==> config.mk <==
export PLATFORM = ihp-sg13g2
export DESIGN_NAME = mem_arbiter_flat
export DESIGN_NICKNAME = d
export VERILOG_FILES = /design/src/rtl/mem_arbiter_pkg.sv /design/src/rtl/mem_arbiter_if.sv /design/src/rtl/mem_arb_rr.sv /design/src/rtl/mem_arbiter.sv /design/src/flat_wrapper.sv
export SDC_FILE = /design/constraint.sdc
export NUM_CORES = 1
export LEC_CHECK = 0
export BUFFER_PORTS_ARGS = -buffer_cell sg13g2_buf_4
export CAP_MARGIN = 20
export CELL_PAD_IN_SITES_DETAIL_PLACEMENT = 0
export CELL_PAD_IN_SITES_GLOBAL_PLACEMENT = 2
export CORE_AREA = 17 17 205 394
export CTS_BUF_LIST = sg13g2_buf_2 sg13g2_buf_4 sg13g2_buf_8
export CTS_CLUSTER_DIAMETER = 60
export DETAILED_ROUTE_END_ITERATION = 16
export DIE_AREA = 0 0 222 411
export GPL_TIMING_DRIVEN = 0
export MAX_ROUTING_LAYER = Metal4
export PLACE_DENSITY = 0.75
export RECOVER_POWER = 50
export SYNTH_ARGS = -nofsm -noshare
export SYNTH_HDL_FRONTEND = slang
export SYNTH_SLANG_ARGS = --single-unit
==> constraint.sdc <==
create_clock -name iClock -period 3.45 [get_ports iClock]
set_clock_uncertainty 0.1 [all_clocks]
set_input_delay 0.69 -clock iClock [delete_from_list [all_inputs] [get_ports iClock]]
set_output_delay 0.69 -clock iClock [all_outputs]
set_load 0.03 [all_outputs]
==> src/rtl/mem_arbiter_pkg.sv <==
// Shared configuration for the memory arbiter: widths, write-size codes,
// FSM state and owner encodings.
package mem_arbiter_pkg;

  localparam int DATA_WIDTH = 64;
  localparam int SIGS_WIDTH = 8;
  localparam int CNT_W      = 4;

  localparam logic [SIGS_WIDTH-1:0] MEM_BYT_1_U = 8'd1;
  localparam logic [SIGS_WIDTH-1:0] MEM_BYT_2_U = 8'd2;
  localparam logic [SIGS_WIDTH-1:0] MEM_BYT_4_U = 8'd4;
  localparam logic [SIGS_WIDTH-1:0] MEM_BYT_8_U = 8'd8;

  typedef enum logic [1:0] {
    ARB_IDLE   = 2'd0,
    ARB_ACCESS = 2'd1,
    ARB_RESP   = 2'd2
  } arb_state_t;

  typedef enum logic {
    ARB_OWN_IFU = 1'b0,
    ARB_OWN_LSU = 1'b1
  } arb_owner_t;

endpackage

==> src/rtl/mem_arbiter_if.sv <==
// Bundle of IFU, LSU and memory-port signals around the arbiter; the slave
// modport is the arbiter's view, master is the core/memory side.
interface mem_arbiter_if
  import mem_arbiter_pkg::*;
#(
  parameter int DATA_W = DATA_WIDTH,
  parameter int BYT_W  = SIGS_WIDTH
);

  logic              pIfu_iReqValid;
  logic [DATA_W-1:0] pIfu_iAddr;
  logic              pIfu_oReqReady;
  logic              pIfu_oRspValid;
  logic [DATA_W-1:0] pIfu_oRdData;

  logic              pLsu_iReqValid;
  logic              pLsu_iWrEn;
  logic [DATA_W-1:0] pLsu_iAddr;
  logic [DATA_W-1:0] pLsu_iWrData;
  logic [BYT_W-1:0]  pLsu_iWrByt;
  logic              pLsu_oReqReady;
  logic              pLsu_oRspValid;
  logic [DATA_W-1:0] pLsu_oRdData;

  logic              pMem_oRdEn;
  logic              pMem_oWrEn;
  logic [DATA_W-1:0] pMem_oAddr;
  logic [DATA_W-1:0] pMem_oWrData;
  logic [BYT_W-1:0]  pMem_oWrByt;
  logic [DATA_W-1:0] pMem_iRdData;

  modport slave (
    input  pIfu_iReqValid, pIfu_iAddr,
    output pIfu_oReqReady, pIfu_oRspValid, pIfu_oRdData,
    input  pLsu_iReqValid, pLsu_iWrEn, pLsu_iAddr, pLsu_iWrData, pLsu_iWrByt,
    output pLsu_oReqReady, pLsu_oRspValid, pLsu_oRdData,
    output pMem_oRdEn, pMem_oWrEn, pMem_oAddr, pMem_oWrData, pMem_oWrByt,
    input  pMem_iRdData
  );

  modport master (
    output pIfu_iReqValid, pIfu_iAddr,
    input  pIfu_oReqReady, pIfu_oRspValid, pIfu_oRdData,
    output pLsu_iReqValid, pLsu_iWrEn, pLsu_iAddr, pLsu_iWrData, pLsu_iWrByt,
    input  pLsu_oReqReady, pLsu_oRspValid, pLsu_oRdData,
    input  pMem_oRdEn, pMem_oWrEn, pMem_oAddr, pMem_oWrData, pMem_oWrByt,
    output pMem_iRdData
  );

endinterface

==> src/rtl/mem_arb_rr.sv <==
// Two-way round-robin picker: bit 0 is the IFU, bit 1 the LSU. On a tie the
// requester that was not granted last wins.
module mem_arb_rr (
  input  logic [1:0] valid,
  input  logic       last_lsu,
  output logic [1:0] grant
);

  assign grant[0] = valid[0] & (~valid[1] |  last_lsu);
  assign grant[1] = valid[1] & (~valid[0] | ~last_lsu);

endmodule

==> src/rtl/mem_arbiter.sv <==
// Arbiter and sequencer for the shared single-port memory: grants one
// requester, holds the memory port for MEM_LAT cycles, then pulses a response.
module mem_arbiter
  import mem_arbiter_pkg::*;
#(
  parameter int DATA_W  = DATA_WIDTH,
  parameter int BYT_W   = SIGS_WIDTH,
  parameter int MEM_LAT = 1
) (
  input  logic          iClock,
  input  logic          iReset,
  mem_arbiter_if.slave  bus
);

  localparam logic [CNT_W-1:0] CNT_INIT = CNT_W'(MEM_LAT - 1);

  arb_state_t        state;
  arb_owner_t        owner;
  arb_owner_t        last_own;
  logic [CNT_W-1:0]  cnt;
  logic [1:0]        grant;

  logic              mem_rd_en;
  logic              mem_wr_en;
  logic [DATA_W-1:0] mem_addr;
  logic [DATA_W-1:0] mem_wr_data;
  logic [BYT_W-1:0]  mem_wr_byt;

  logic              ifu_rsp_valid;
  logic              lsu_rsp_valid;
  logic [DATA_W-1:0] ifu_rd_data;
  logic [DATA_W-1:0] lsu_rd_data;

  mem_arb_rr u_rr (
    .valid    ({bus.pLsu_iReqValid, bus.pIfu_iReqValid}),
    .last_lsu (last_own == ARB_OWN_LSU),
    .grant    (grant)
  );

  // Ready is only offered in IDLE and is forced low while reset is held.
  assign bus.pIfu_oReqReady = iReset & (state == ARB_IDLE) & grant[0];
  assign bus.pLsu_oReqReady = iReset & (state == ARB_IDLE) & grant[1];

  assign bus.pIfu_oRspValid = ifu_rsp_valid;
  assign bus.pIfu_oRdData   = ifu_rd_data;
  assign bus.pLsu_oRspValid = lsu_rsp_valid;
  assign bus.pLsu_oRdData   = lsu_rd_data;

  assign bus.pMem_oRdEn     = mem_rd_en;
  assign bus.pMem_oWrEn     = mem_wr_en;
  assign bus.pMem_oAddr     = mem_addr;
  assign bus.pMem_oWrData   = mem_wr_data;
  assign bus.pMem_oWrByt    = mem_wr_byt;

  // The accepted request is latched into the port registers at the grant
  // edge, so the memory sees a stable request for the whole ACCESS window.
  always_ff @(posedge iClock or negedge iReset) begin
    if (!iReset) begin
      state         <= ARB_IDLE;
      owner         <= ARB_OWN_IFU;
      last_own      <= ARB_OWN_LSU;
      cnt           <= '0;
      mem_rd_en     <= 1'b0;
      mem_wr_en     <= 1'b0;
      mem_addr      <= '0;
      mem_wr_data   <= '0;
      mem_wr_byt    <= '0;
      ifu_rsp_valid <= 1'b0;
      lsu_rsp_valid <= 1'b0;
      ifu_rd_data   <= '0;
      lsu_rd_data   <= '0;
    end else begin
      ifu_rsp_valid <= 1'b0;
      lsu_rsp_valid <= 1'b0;
      case (state)
        ARB_IDLE: begin
          if (grant[0]) begin
            mem_rd_en   <= 1'b1;
            mem_wr_en   <= 1'b0;
            mem_addr    <= bus.pIfu_iAddr;
            mem_wr_data <= '0;
            mem_wr_byt  <= '0;
            owner       <= ARB_OWN_IFU;
            last_own    <= ARB_OWN_IFU;
            cnt         <= CNT_INIT;
            state       <= ARB_ACCESS;
          end else if (grant[1]) begin
            mem_rd_en   <= ~bus.pLsu_iWrEn;
            mem_wr_en   <= bus.pLsu_iWrEn;
            mem_addr    <= bus.pLsu_iAddr;
            mem_wr_data <= bus.pLsu_iWrData;
            mem_wr_byt  <= bus.pLsu_iWrByt;
            owner       <= ARB_OWN_LSU;
            last_own    <= ARB_OWN_LSU;
            cnt         <= CNT_INIT;
            state       <= ARB_ACCESS;
          end
        end
        ARB_ACCESS: begin
          if (cnt == '0) begin
            mem_rd_en <= 1'b0;
            mem_wr_en <= 1'b0;
            if (owner == ARB_OWN_IFU) begin
              ifu_rd_data   <= bus.pMem_iRdData;
              ifu_rsp_valid <= 1'b1;
            end else begin
              lsu_rd_data   <= mem_wr_en ? '0 : bus.pMem_iRdData;
              lsu_rsp_valid <= 1'b1;
            end
            state <= ARB_RESP;
          end else begin
            cnt <= cnt - 1'b1;
          end
        end
        ARB_RESP: begin
          state <= ARB_IDLE;
        end
        default: begin
          state <= ARB_IDLE;
        end
      endcase
    end
  end

endmodule

==> src/flat_wrapper.sv <==
// flat-port wrapper written by rule: the top's interface ports become plain ports
module mem_arbiter_flat import mem_arbiter_pkg::*;
#(
  parameter int DATA_W  = DATA_WIDTH,
  parameter int BYT_W   = SIGS_WIDTH,
  parameter int MEM_LAT = 1
)
  (iClock, iReset, bus_pIfu_iReqValid, bus_pIfu_iAddr, bus_pIfu_oReqReady, bus_pIfu_oRspValid, bus_pIfu_oRdData, bus_pLsu_iReqValid, bus_pLsu_iWrEn, bus_pLsu_iAddr, bus_pLsu_iWrData, bus_pLsu_iWrByt, bus_pLsu_oReqReady, bus_pLsu_oRspValid, bus_pLsu_oRdData, bus_pMem_oRdEn, bus_pMem_oWrEn, bus_pMem_oAddr, bus_pMem_oWrData, bus_pMem_oWrByt, bus_pMem_iRdData);
  mem_arbiter_if #(.DATA_W(DATA_W), .BYT_W(BYT_W)) bus_i ();
  input  logic iClock;
  input  logic iReset;
  input wire logic [$bits(bus_i.pIfu_iReqValid)-1:0] bus_pIfu_iReqValid;
  input wire logic [$bits(bus_i.pIfu_iAddr)-1:0] bus_pIfu_iAddr;
  output wire logic [$bits(bus_i.pIfu_oReqReady)-1:0] bus_pIfu_oReqReady;
  output wire logic [$bits(bus_i.pIfu_oRspValid)-1:0] bus_pIfu_oRspValid;
  output wire logic [$bits(bus_i.pIfu_oRdData)-1:0] bus_pIfu_oRdData;
  input wire logic [$bits(bus_i.pLsu_iReqValid)-1:0] bus_pLsu_iReqValid;
  input wire logic [$bits(bus_i.pLsu_iWrEn)-1:0] bus_pLsu_iWrEn;
  input wire logic [$bits(bus_i.pLsu_iAddr)-1:0] bus_pLsu_iAddr;
  input wire logic [$bits(bus_i.pLsu_iWrData)-1:0] bus_pLsu_iWrData;
  input wire logic [$bits(bus_i.pLsu_iWrByt)-1:0] bus_pLsu_iWrByt;
  output wire logic [$bits(bus_i.pLsu_oReqReady)-1:0] bus_pLsu_oReqReady;
  output wire logic [$bits(bus_i.pLsu_oRspValid)-1:0] bus_pLsu_oRspValid;
  output wire logic [$bits(bus_i.pLsu_oRdData)-1:0] bus_pLsu_oRdData;
  output wire logic [$bits(bus_i.pMem_oRdEn)-1:0] bus_pMem_oRdEn;
  output wire logic [$bits(bus_i.pMem_oWrEn)-1:0] bus_pMem_oWrEn;
  output wire logic [$bits(bus_i.pMem_oAddr)-1:0] bus_pMem_oAddr;
  output wire logic [$bits(bus_i.pMem_oWrData)-1:0] bus_pMem_oWrData;
  output wire logic [$bits(bus_i.pMem_oWrByt)-1:0] bus_pMem_oWrByt;
  input wire logic [$bits(bus_i.pMem_iRdData)-1:0] bus_pMem_iRdData;
  assign bus_i.pIfu_iReqValid = bus_pIfu_iReqValid;
  assign bus_i.pIfu_iAddr = bus_pIfu_iAddr;
  assign bus_pIfu_oReqReady = bus_i.pIfu_oReqReady;
  assign bus_pIfu_oRspValid = bus_i.pIfu_oRspValid;
  assign bus_pIfu_oRdData = bus_i.pIfu_oRdData;
  assign bus_i.pLsu_iReqValid = bus_pLsu_iReqValid;
  assign bus_i.pLsu_iWrEn = bus_pLsu_iWrEn;
  assign bus_i.pLsu_iAddr = bus_pLsu_iAddr;
  assign bus_i.pLsu_iWrData = bus_pLsu_iWrData;
  assign bus_i.pLsu_iWrByt = bus_pLsu_iWrByt;
  assign bus_pLsu_oReqReady = bus_i.pLsu_oReqReady;
  assign bus_pLsu_oRspValid = bus_i.pLsu_oRspValid;
  assign bus_pLsu_oRdData = bus_i.pLsu_oRdData;
  assign bus_pMem_oRdEn = bus_i.pMem_oRdEn;
  assign bus_pMem_oWrEn = bus_i.pMem_oWrEn;
  assign bus_pMem_oAddr = bus_i.pMem_oAddr;
  assign bus_pMem_oWrData = bus_i.pMem_oWrData;
  assign bus_pMem_oWrByt = bus_i.pMem_oWrByt;
  assign bus_i.pMem_iRdData = bus_pMem_iRdData;
  mem_arbiter #(.DATA_W(DATA_W), .BYT_W(BYT_W), .MEM_LAT(MEM_LAT)) u_core (.iClock(iClock), .iReset(iReset), .bus(bus_i));
endmodule
After elaboration in Yosys (flattened, before gate mapping)
Cells that the tools add are included.
- memories: 0
- RAM bits: 0
- bits of input ports: 269
- word-level logic and storage cells: 70
- bits in read-only memories: 0
- latch bits: 0
- flip-flop bits (word level): 276
- bitwise gates (word level): 12
- div/mod/pow operators: 0
- eq/ne operators: 4
- multiply operators: 0
- order comparisons: 0
- multiplexer cells: 30
- reduce and logical (&&, ||, !) cells: 10
- add/sub/neg operators: 1
- shifts and indexed selects: 0
- operators by type and width (operator ; number):
    $mux W64 ; 5
    $mux W8 ; 2
    $mux W1 ; 13
    $mux W4 ; 3
    $reduce_and A3 Y1 ; 4
    $pmux W4 S2 ; 1
    $mux W2 ; 3
    $and A1 B1 Y1 ; 5
    $not A1 Y1 ; 5
    $logic_not A4 Y1 ; 1
    $pmux W1 S2 ; 2
    $pmux W2 S2 ; 1
    $reduce_and A2 Y1 ; 2
    $reduce_bool A2 Y1 ; 2
    $sub A4 B1 Y4 const B ; 1
    $ne A3 B1 Y1 const B ; 1
    $eq A2 B1 Y1 const B ; 1
    $logic_not A2 Y1 ; 1
    $ne A2 B1 Y1 const B ; 1
    $ne A2 B2 Y1 const B ; 1
    $or A1 B1 Y1 ; 2

Longest topological paths before layout
Gate-level depths: netlist (run 1).
- depth in word-level cells: 6
- depth in mapped cells: 8

Modules after synthesis
Synthesis (run 1) repeated with hierarchy kept, for this count alone.
- cells, all modules: 915
- area, all modules: 20546.5 µm²
- by module, submodules not included (module ; instances ; cells an instance ; area an instance (µm²)):
    mem_arbiter ; 1 ; 911 ; 20513.9
    mem_arb_rr ; 1 ; 4 ; 32.7

Least setup slack after synthesis (run 1)
OpenSTA, ideal clock, no wires.
- path type: input to output
- from: input port bus_pLsu_iReqValid
- to: output port bus_pIfu_oReqReady
- cell stages on the path: 6
- setup slack: 1331 ps
- required time: 2660 ps
- arrival time: 1329 ps
- path through: nand2_1 > nand3_1 > buf_1 > buf_2 > buf_2 > nor2_1
- word-level cells in the longest chain between the ends: 4
- ends and longest elaborated chain (item ; line ; RTL):
    start, declared ; flat_wrapper.sv:17 ; input wire logic [$bits(bus_i.pLsu_iReqValid)-1:0] bus_pLsu_iReqValid;
    $not A1 Y1 ; mem_arb_rr.sv:9 ; assign grant[0] = valid[0] & (~valid[1] | last_lsu);
    $or A1 B1 Y1 ; mem_arb_rr.sv:9 ;
    $and A1 B1 Y1 ; mem_arb_rr.sv:9 ;
    $and A1 B1 Y1 ; mem_arbiter.sv:41 ; assign bus.pIfu_oReqReady = iReset & (state == ARB_IDLE) & grant[0];
    end, declared ; flat_wrapper.sv:14 ; output wire logic [$bits(bus_i.pIfu_oReqReady)-1:0] bus_pIfu_oReqReady;
No other way between the ends.

Final worst setup path (run 1)
- from: input port iReset
- to: output port bus_pIfu_oReqReady
- word-level cells in the longest chain between the ends: 2
- ends and longest elaborated chain (item ; line ; RTL):
    start, declared ; flat_wrapper.sv:11 ; input logic iReset;
    $and A1 B1 Y1 (2 in a row) ; mem_arbiter.sv:41 ;
No other way between the ends.

==> metrics, run 1 <==
outcome=complete, no violations; power density over the cells=472 nW/um2; residual antenna-violating net count after detailed routing=0; number of antenna violations at the first check in global routing=0; initial core utilization=29.7%; routed length per instance=39.4 um; Tightest Pin Transition=607 ps; final setup vio count=0; placed wire-length estimate after detailed placement=56000 um; hold crit path type=reg2reg; area of the core=70200 um2; sum of internal, switching and leakage power=0.0137 W; number of global-route vias before repair=10.7k; Taps Inserted=0; cell family with most CP delay=buffers and inverters; top_reg_cell synth=sg13g2_dfrbpq_1; buffers plus inverters on the worst setup path=7; post-route DRC violation count=0; initial DRC count=502; Worst Path Arrival=2050 ps; data required time of the worst path=2660 ps; Total Routed Length=67000 um; Avg Inst Size Synth=21.1 um2; Antenna diodes=0; count of instances resized after the clock tree is built=0; global route overflow=0; slowest cell on the critical path=sg13g2_buf_1; type of element capturing the critical path=output pin; crit path setup slack, layout=606 ps; CTS max path bufs=3; horizontal extent of the die=222 um; post-detailed-route via-to-cell ratio=5.69; Static Leak=2770 nW; Crit path largest cell delay=280 ps; Final Util=41.4%; sequential-to-total area share from yosys stat=64.9%; total routing resource utilization after global routing=13.0%; startpoint type of the worst setup path=primary input; most used cell, CP=sg13g2_buf_1; io pins=539; die footprint=91200 um2; wire length on Metal3=34000 um; H-tree level count=3; CTS clock-pin slew for the worst setup and hold paths=30 ps; proportion of layout cells with a drive suffix above 1=25.0%; post-placement worst setup slack=640 ps; Placed Instances=1640; site row count=99; TritonRoute pass-1 iters=4; max-cap violation count=0; peak fanout along the critical path=8; total nets after synthesis=1255; total of fill cells in the finished design=4349; kind of critical path=in2out; Clock Root Buffer=sg13g2_buf_8; distinct cell type count after synthesis=25; final hold viol count=0; global-route wire length before repair=93600 um; DR top layer=Metal4; highest ir drop seen on vdd=5.01 mV; Ys Warns=1; Final Critical Period=2840 ps; clock latency at the later pin of the worst-skew pair=300 ps; Final Non-Filler Cells=1699; number of buffer cells added on primary ports=538; Post-layout nets=1958; achievable clock frequency=0.352 GHz; critical-path cell list=buf_1 > buf_1 > buf_1 > buf_1 > buf_1 > inv_1 > nor2_1 > buf_4; Metal2 Wirelength=31900 um; area occupied by multi-input gates=6020 um2; hold buffers post-CTS=0; pin count of the biggest net entering global routing=9; netlist area before placement=20800 um2; CTS tree=built; pins over their fanout limit=0; total vias in the final route=9671; flip-flop and latch count after synthesis=276; global placement routability congestion=0.781; Final Slew Violations=0; routed length on Metal4=1080 um; Num CTS Buffers=47; unrepaired setup endpoints after global routing=false; area taken by flip-flops and latches=13500 um2; crit share post-route=82.4%; die span in y=411 um; relative slew slack=75.8%; Area growth syn-to-layout=39.7%; number of standard cells after synthesis=986; number of setup buffers added after CTS=0; count of clock tree sinks=276
==> per-stage QoR <==
stage               hold WS (ps)  setup TNS (ps)  area [um2]
floorplan                    175               0       20800
global placement             174            -239       28600
detailed placement           178               0       29500
CTS                          187               0       30800
global route                 196               0       29100
finish                       180               0       29100
==> synth_stat cells, types with 4 or more instances <==
cell type | n | area share, %
sg13g2_inv_1 | 70 | 1.8
sg13g2_nor2_1 | 4 | 0.14
sg13g2_buf_4 | 10 | 0.70
sg13g2_buf_1 | 18 | 0.63
sg13g2_buf_2 | 34 | 1.5
sg13g2_mux2_1 | 64 | 5.6
sg13g2_a22oi_1 | 64 | 3.3
sg13g2_a21o_1 | 75 | 4.6
sg13g2_nand2_1 | 68 | 2.4
sg13g2_dfrbpq_1 | 276 | 65
sg13g2_o21ai_1 | 135 | 5.9
sg13g2_and2_1 | 74 | 3.2
sg13g2_buf_16 | 6 | 1.3
sg13g2_nand2b_1 | 68 | 3.0
==> worst paths after layout <==
check	from	end	slack, ps	cells after the start
worst min-delay path	u_core.bus.pLsu_oRdData[22]$_DFFE_PN0P_	u_core.bus.pLsu_oRdData[22]$_DFFE_PN0P_	180	2
worst min register to register	u_core.bus.pLsu_oRdData[22]$_DFFE_PN0P_	u_core.bus.pLsu_oRdData[22]$_DFFE_PN0P_	180	2
worst max register to register	u_core.cnt[2]$_DFFE_PN0P_	u_core.bus.pIfu_oRdData[48]$_DFFE_PN0P_	1020	9
max in group asynchronous	iReset	u_core.bus.pMem_oAddr[28]$_DFFE_PN0P_	1710	5
worst max-delay path	iReset	bus_pIfu_oReqReady	610	8
min in group asynchronous	iReset	u_core.bus.pMem_oWrData[27]$_DFFE_PN0P_	740	2
==> layer usage <==
layer | up-vias | track usage (%)
Metal1 | 4983 | -
Metal2 | 4605 | 21.2
Metal3 | 83 | 16.9
Metal4 | 0 | 0.0185
Metal5 | - | -
==> report_power, final <==
group | switching [W] | internal, W
Combinational | 0.00310 | 0.00188
Sequential | 0.000441 | 0.00631
Clock | 0.000891 | 0.00111
==> layout make-up <==
type / count / area share, %
Multi-Input combinational cell: 570 / 20.7
Inverter: 70 / 1.31
Buffer: 70 / 2.76
Clock inverter: 8 / 0.249
Timing Repair Buffer: 654 / 24.4
Clock buffer: 51 / 4.13
Sequential cell: 276 / 46.5
==> state kept, by name (all words and copies together), names as in the netlist <==
register                   count
u_core.cnt                     4
u_core.bus.pMem_oWrData       64
u_core.bus.pMem_oWrEn          1
u_core.bus.pLsu_oRdData       64
u_core.bus.pLsu_oRspValid      1
u_core.bus.pIfu_oRspValid      1
u_core.bus.pMem_oWrByt         8
u_core.last_own                1
u_core.bus.pMem_oAddr         64
u_core.state                   2
u_core.bus.pMem_oRdEn          1
u_core.owner                   1
u_core.bus.pIfu_oRdData       64
==> worst reg2reg max path: stages, from the launching register on <==
cell	delay [ps]
sg13g2_dfrbpq_1	160
sg13g2_buf_1	120
sg13g2_nor2_1	160
sg13g2_nand3_1	270
sg13g2_nor2_1	100
sg13g2_buf_1	170
sg13g2_buf_1	510
sg13g2_buf_16	210
sg13g2_buf_1	280
sg13g2_mux2_1	230
==> placed cells by master, fill, tap and decap left out <==
| master | instances |
|---|---|
| sg13g2_inv_2 | 3 |
| sg13g2_o21ai_1 | 135 |
| sg13g2_nand3_1 | 3 |
| sg13g2_inv_1 | 72 |
| sg13g2_a22oi_1 | 64 |
| sg13g2_buf_2 | 29 |
| sg13g2_buf_8 | 51 |
| sg13g2_nor3_1 | 2 |
| sg13g2_nor4_1 | 1 |
| sg13g2_buf_1 | 358 |
| sg13g2_buf_16 | 5 |
| sg13g2_nand2_1 | 68 |
| sg13g2_inv_8 | 1 |
| sg13g2_nor2_1 | 6 |
| sg13g2_and2_1 | 74 |
| sg13g2_nor2_2 | 1 |
| sg13g2_and3_1 | 2 |
| sg13g2_or2_1 | 1 |
| sg13g2_nand4_1 | 1 |
| sg13g2_a21o_1 | 75 |
| sg13g2_nor2b_1 | 3 |
| sg13g2_a21oi_1 | 2 |
| sg13g2_inv_4 | 2 |
| sg13g2_buf_4 | 332 |
| sg13g2_nand2b_1 | 68 |
| sg13g2_mux2_1 | 64 |
| sg13g2_dfrbpq_1 | 276 |
==> logic make-up (layout without fill, tap and decap cells) <==
| kind of cell | after synthesis | in the layout | share of synthesized area [%] |
|---|---|---|---|
| DFF | 276 | 276 | 64.9 |
| muxes | 64 | 64 | 5.57 |
| buffers and inverters | 140 | 853 | 6.17 |
| and+or+nand+nor | 230 | 230 | 9.48 |
| AOI/OAI and AO/OA | 276 | 276 | 13.9 |
Note: power is estimated with default switching activity, not from simulation.
==> run 2, diff against run 1 <==
==> constraint.sdc (replaced) <==
create_clock -name iClock -period 2.8 [get_ports iClock]
set_clock_uncertainty 0.1 [all_clocks]
set_input_delay 0.56 -clock iClock [delete_from_list [all_inputs] [get_ports iClock]]
set_output_delay 0.56 -clock iClock [all_outputs]
set_load 0.03 [all_outputs]
==> metrics, run 2 (synthesis gave the netlist of run 1 again) <==
startpoint of the most critical register-to-register path=u_core.cnt[2]$_DFFE_PN0P_; hold_ws=180 ps; highest ir drop seen on vdd=6.17 mV; Placed Instances=1640; outcome=complete, no violations; area of the core=70200 um2; H-tree level count=3; commonest non-fill, non-tap cells in the layout=363 x sg13g2_buf_1, 322 x sg13g2_buf_4, 276 x sg13g2_dfrbpq_1; register share of total power=49.2%; routed length per instance=39.4 um; count of instances resized after the clock tree is built=0; site row count=99; CTS tree=built; clock latency at the later pin of the worst-skew pair=300 ps; Post-layout nets=1958; hold buffers post-CTS=0; initial DRC count=504; Area growth syn-to-layout=39.6%; achievable clock frequency=0.385 GHz; Final Non-Filler Cells=1699; area taken by flip-flops and latches=13500 um2; Hold Startpoint=u_core.bus.pLsu_oRdData[22]$_DFFE_PN0P_; residual antenna-violating net count after detailed routing=0; total of fill cells in the finished design=4345; number of setup buffers added after CTS=0; total routing resource utilization after global routing=13.0%; pins over their fanout limit=0; combinational power share=36.3%; Antenna diodes=0; total cell area at the placement stage=29500 um2; final hold viol count=0; die span in y=411 um; count of clock tree sinks=276; internal power=0.0114 W; Worst Path Arrival=1940 ps; critical-path cell list=buf_1 > buf_1 > buf_1 > buf_1 > buf_1 > inv_1 > nor2_1 > buf_4; pin count of the biggest net entering global routing=9; hold crit path type=reg2reg; global placement routability congestion=0.781; start point of the critical path=iReset; max-cap violation count=0; relative slew slack=75.9%; CTS clock-pin slew for the worst setup and hold paths=30 ps; final setup vio count=0; TritonRoute pass-1 iters=4; net switching power figure=0.00547 W; Taps Inserted=0; horizontal extent of the die=222 um; power density over the cells=582 nW/um2; io pins=539; startpoint type of the worst setup path=primary input; clock share of power=14.6%; post-route design area=29100 um2; Sw Share=32.3%; post-route DRC violation count=0; Num CTS Buffers=47; post-detailed-route via-to-cell ratio=5.69; placed wire-length estimate after detailed placement=56000 um; Static Leak=2770 nW; routed length on Metal4=811 um; number of buffer cells added on primary ports=538; type of element capturing the critical path=output pin; CTS max path bufs=3; Final Critical Period=2600 ps; global route overflow=0; proportion of layout cells with a drive suffix above 1=24.7%; crit share post-route=92.7%; Clock Root Buffer=sg13g2_buf_8; total vias in the final route=9665; kind of critical path=in2out; die footprint=91200 um2; initial core utilization=29.7%; commonest non-fill, non-tap cell in the layout=sg13g2_buf_1; Tightest Pin Transition=604 ps; area occupied by multi-input gates=6020 um2; crit path setup slack, layout=204 ps; post-placement worst setup slack=250 ps; number of antenna violations at the first check in global routing=0; Final Slew Violations=0; Crit path largest cell delay=280 ps; number of global-route vias before repair=10.7k; unrepaired setup endpoints after global routing=false; Total Routed Length=67000 um; global-route wire length before repair=93600 um; slowest cell on the critical path=sg13g2_buf_1; most used cell, CP=sg13g2_buf_1; peak fanout along the critical path=8; Metal2 Wirelength=32100 um; wire length on Metal3=34100 um; data required time of the worst path=2140 ps
-- run 2: final cells by class --
class | instances | share of cell area (%)
sequential | 276 | 46.5
timing repair buffer | 654 | 24.2
multi-input combinational | 570 | 20.7
clock buffer | 51 | 4.14
buffer | 70 | 2.96
inverter | 70 | 1.31
clock inverter | 8 | 0.249
-- run 2: final timing paths --
check,slack (ps),endpoint,cells past startpoint
hold / removal,180,u_core.bus.pLsu_oRdData[22]$_DFFE_PN0P_,2
min in group asynchronous,610,u_core.bus.pMem_oWrData[27]$_DFFE_PN0P_,2
setup / recovery,200,bus_pIfu_oReqReady,8
hold reg to reg,180,u_core.bus.pLsu_oRdData[22]$_DFFE_PN0P_,2
setup reg to reg,410,u_core.bus.pIfu_oRdData[48]$_DFFE_PN0P_,9
max in group asynchronous,1170,u_core.bus.pMem_oAddr[28]$_DFFE_PN0P_,5
-- run 2: per-layer routing --
metal / part of all wire (%) / global-route usage (%) / up-vias
Metal2: 48 / 21.2 / 4613
Metal4: 1.2 / 0.0185 / 0
Metal5: 0 / - / -
Metal1: - / - / 4980
Metal3: 51 / 16.9 / 72
-- run 2: through the flow --
stage / util (%) / TNS (ps) / power (W)
floorplan: - / 0 / 0.0119
global placement: 40.8 / -10540 / 0.0152
detailed placement: 42.0 / 0 / 0.0156
CTS: 43.8 / 0 / 0.0180
global route: 41.4 / 0 / 0.0177
finish: 41.4 / 0 / 0.0169
-- run 2: worst max-delay path, delay by kind of cell --
kind,cells,cell delay [ps]
buf+inv,7,1290
simple gates,1,90
-- run 2: power by group through the flow --
stage / registers (W) / logic, W / clock network (W)
after floorplan: 0.00983 / 0.00212 / 0
after global placement: 0.00842 / 0.00681 / 0
after detailed placement: 0.00844 / 0.00713 / 0
after CTS: 0.00841 / 0.00713 / 0.00250
after global routing: 0.00845 / 0.00664 / 0.00265
final: 0.00832 / 0.00614 / 0.00246
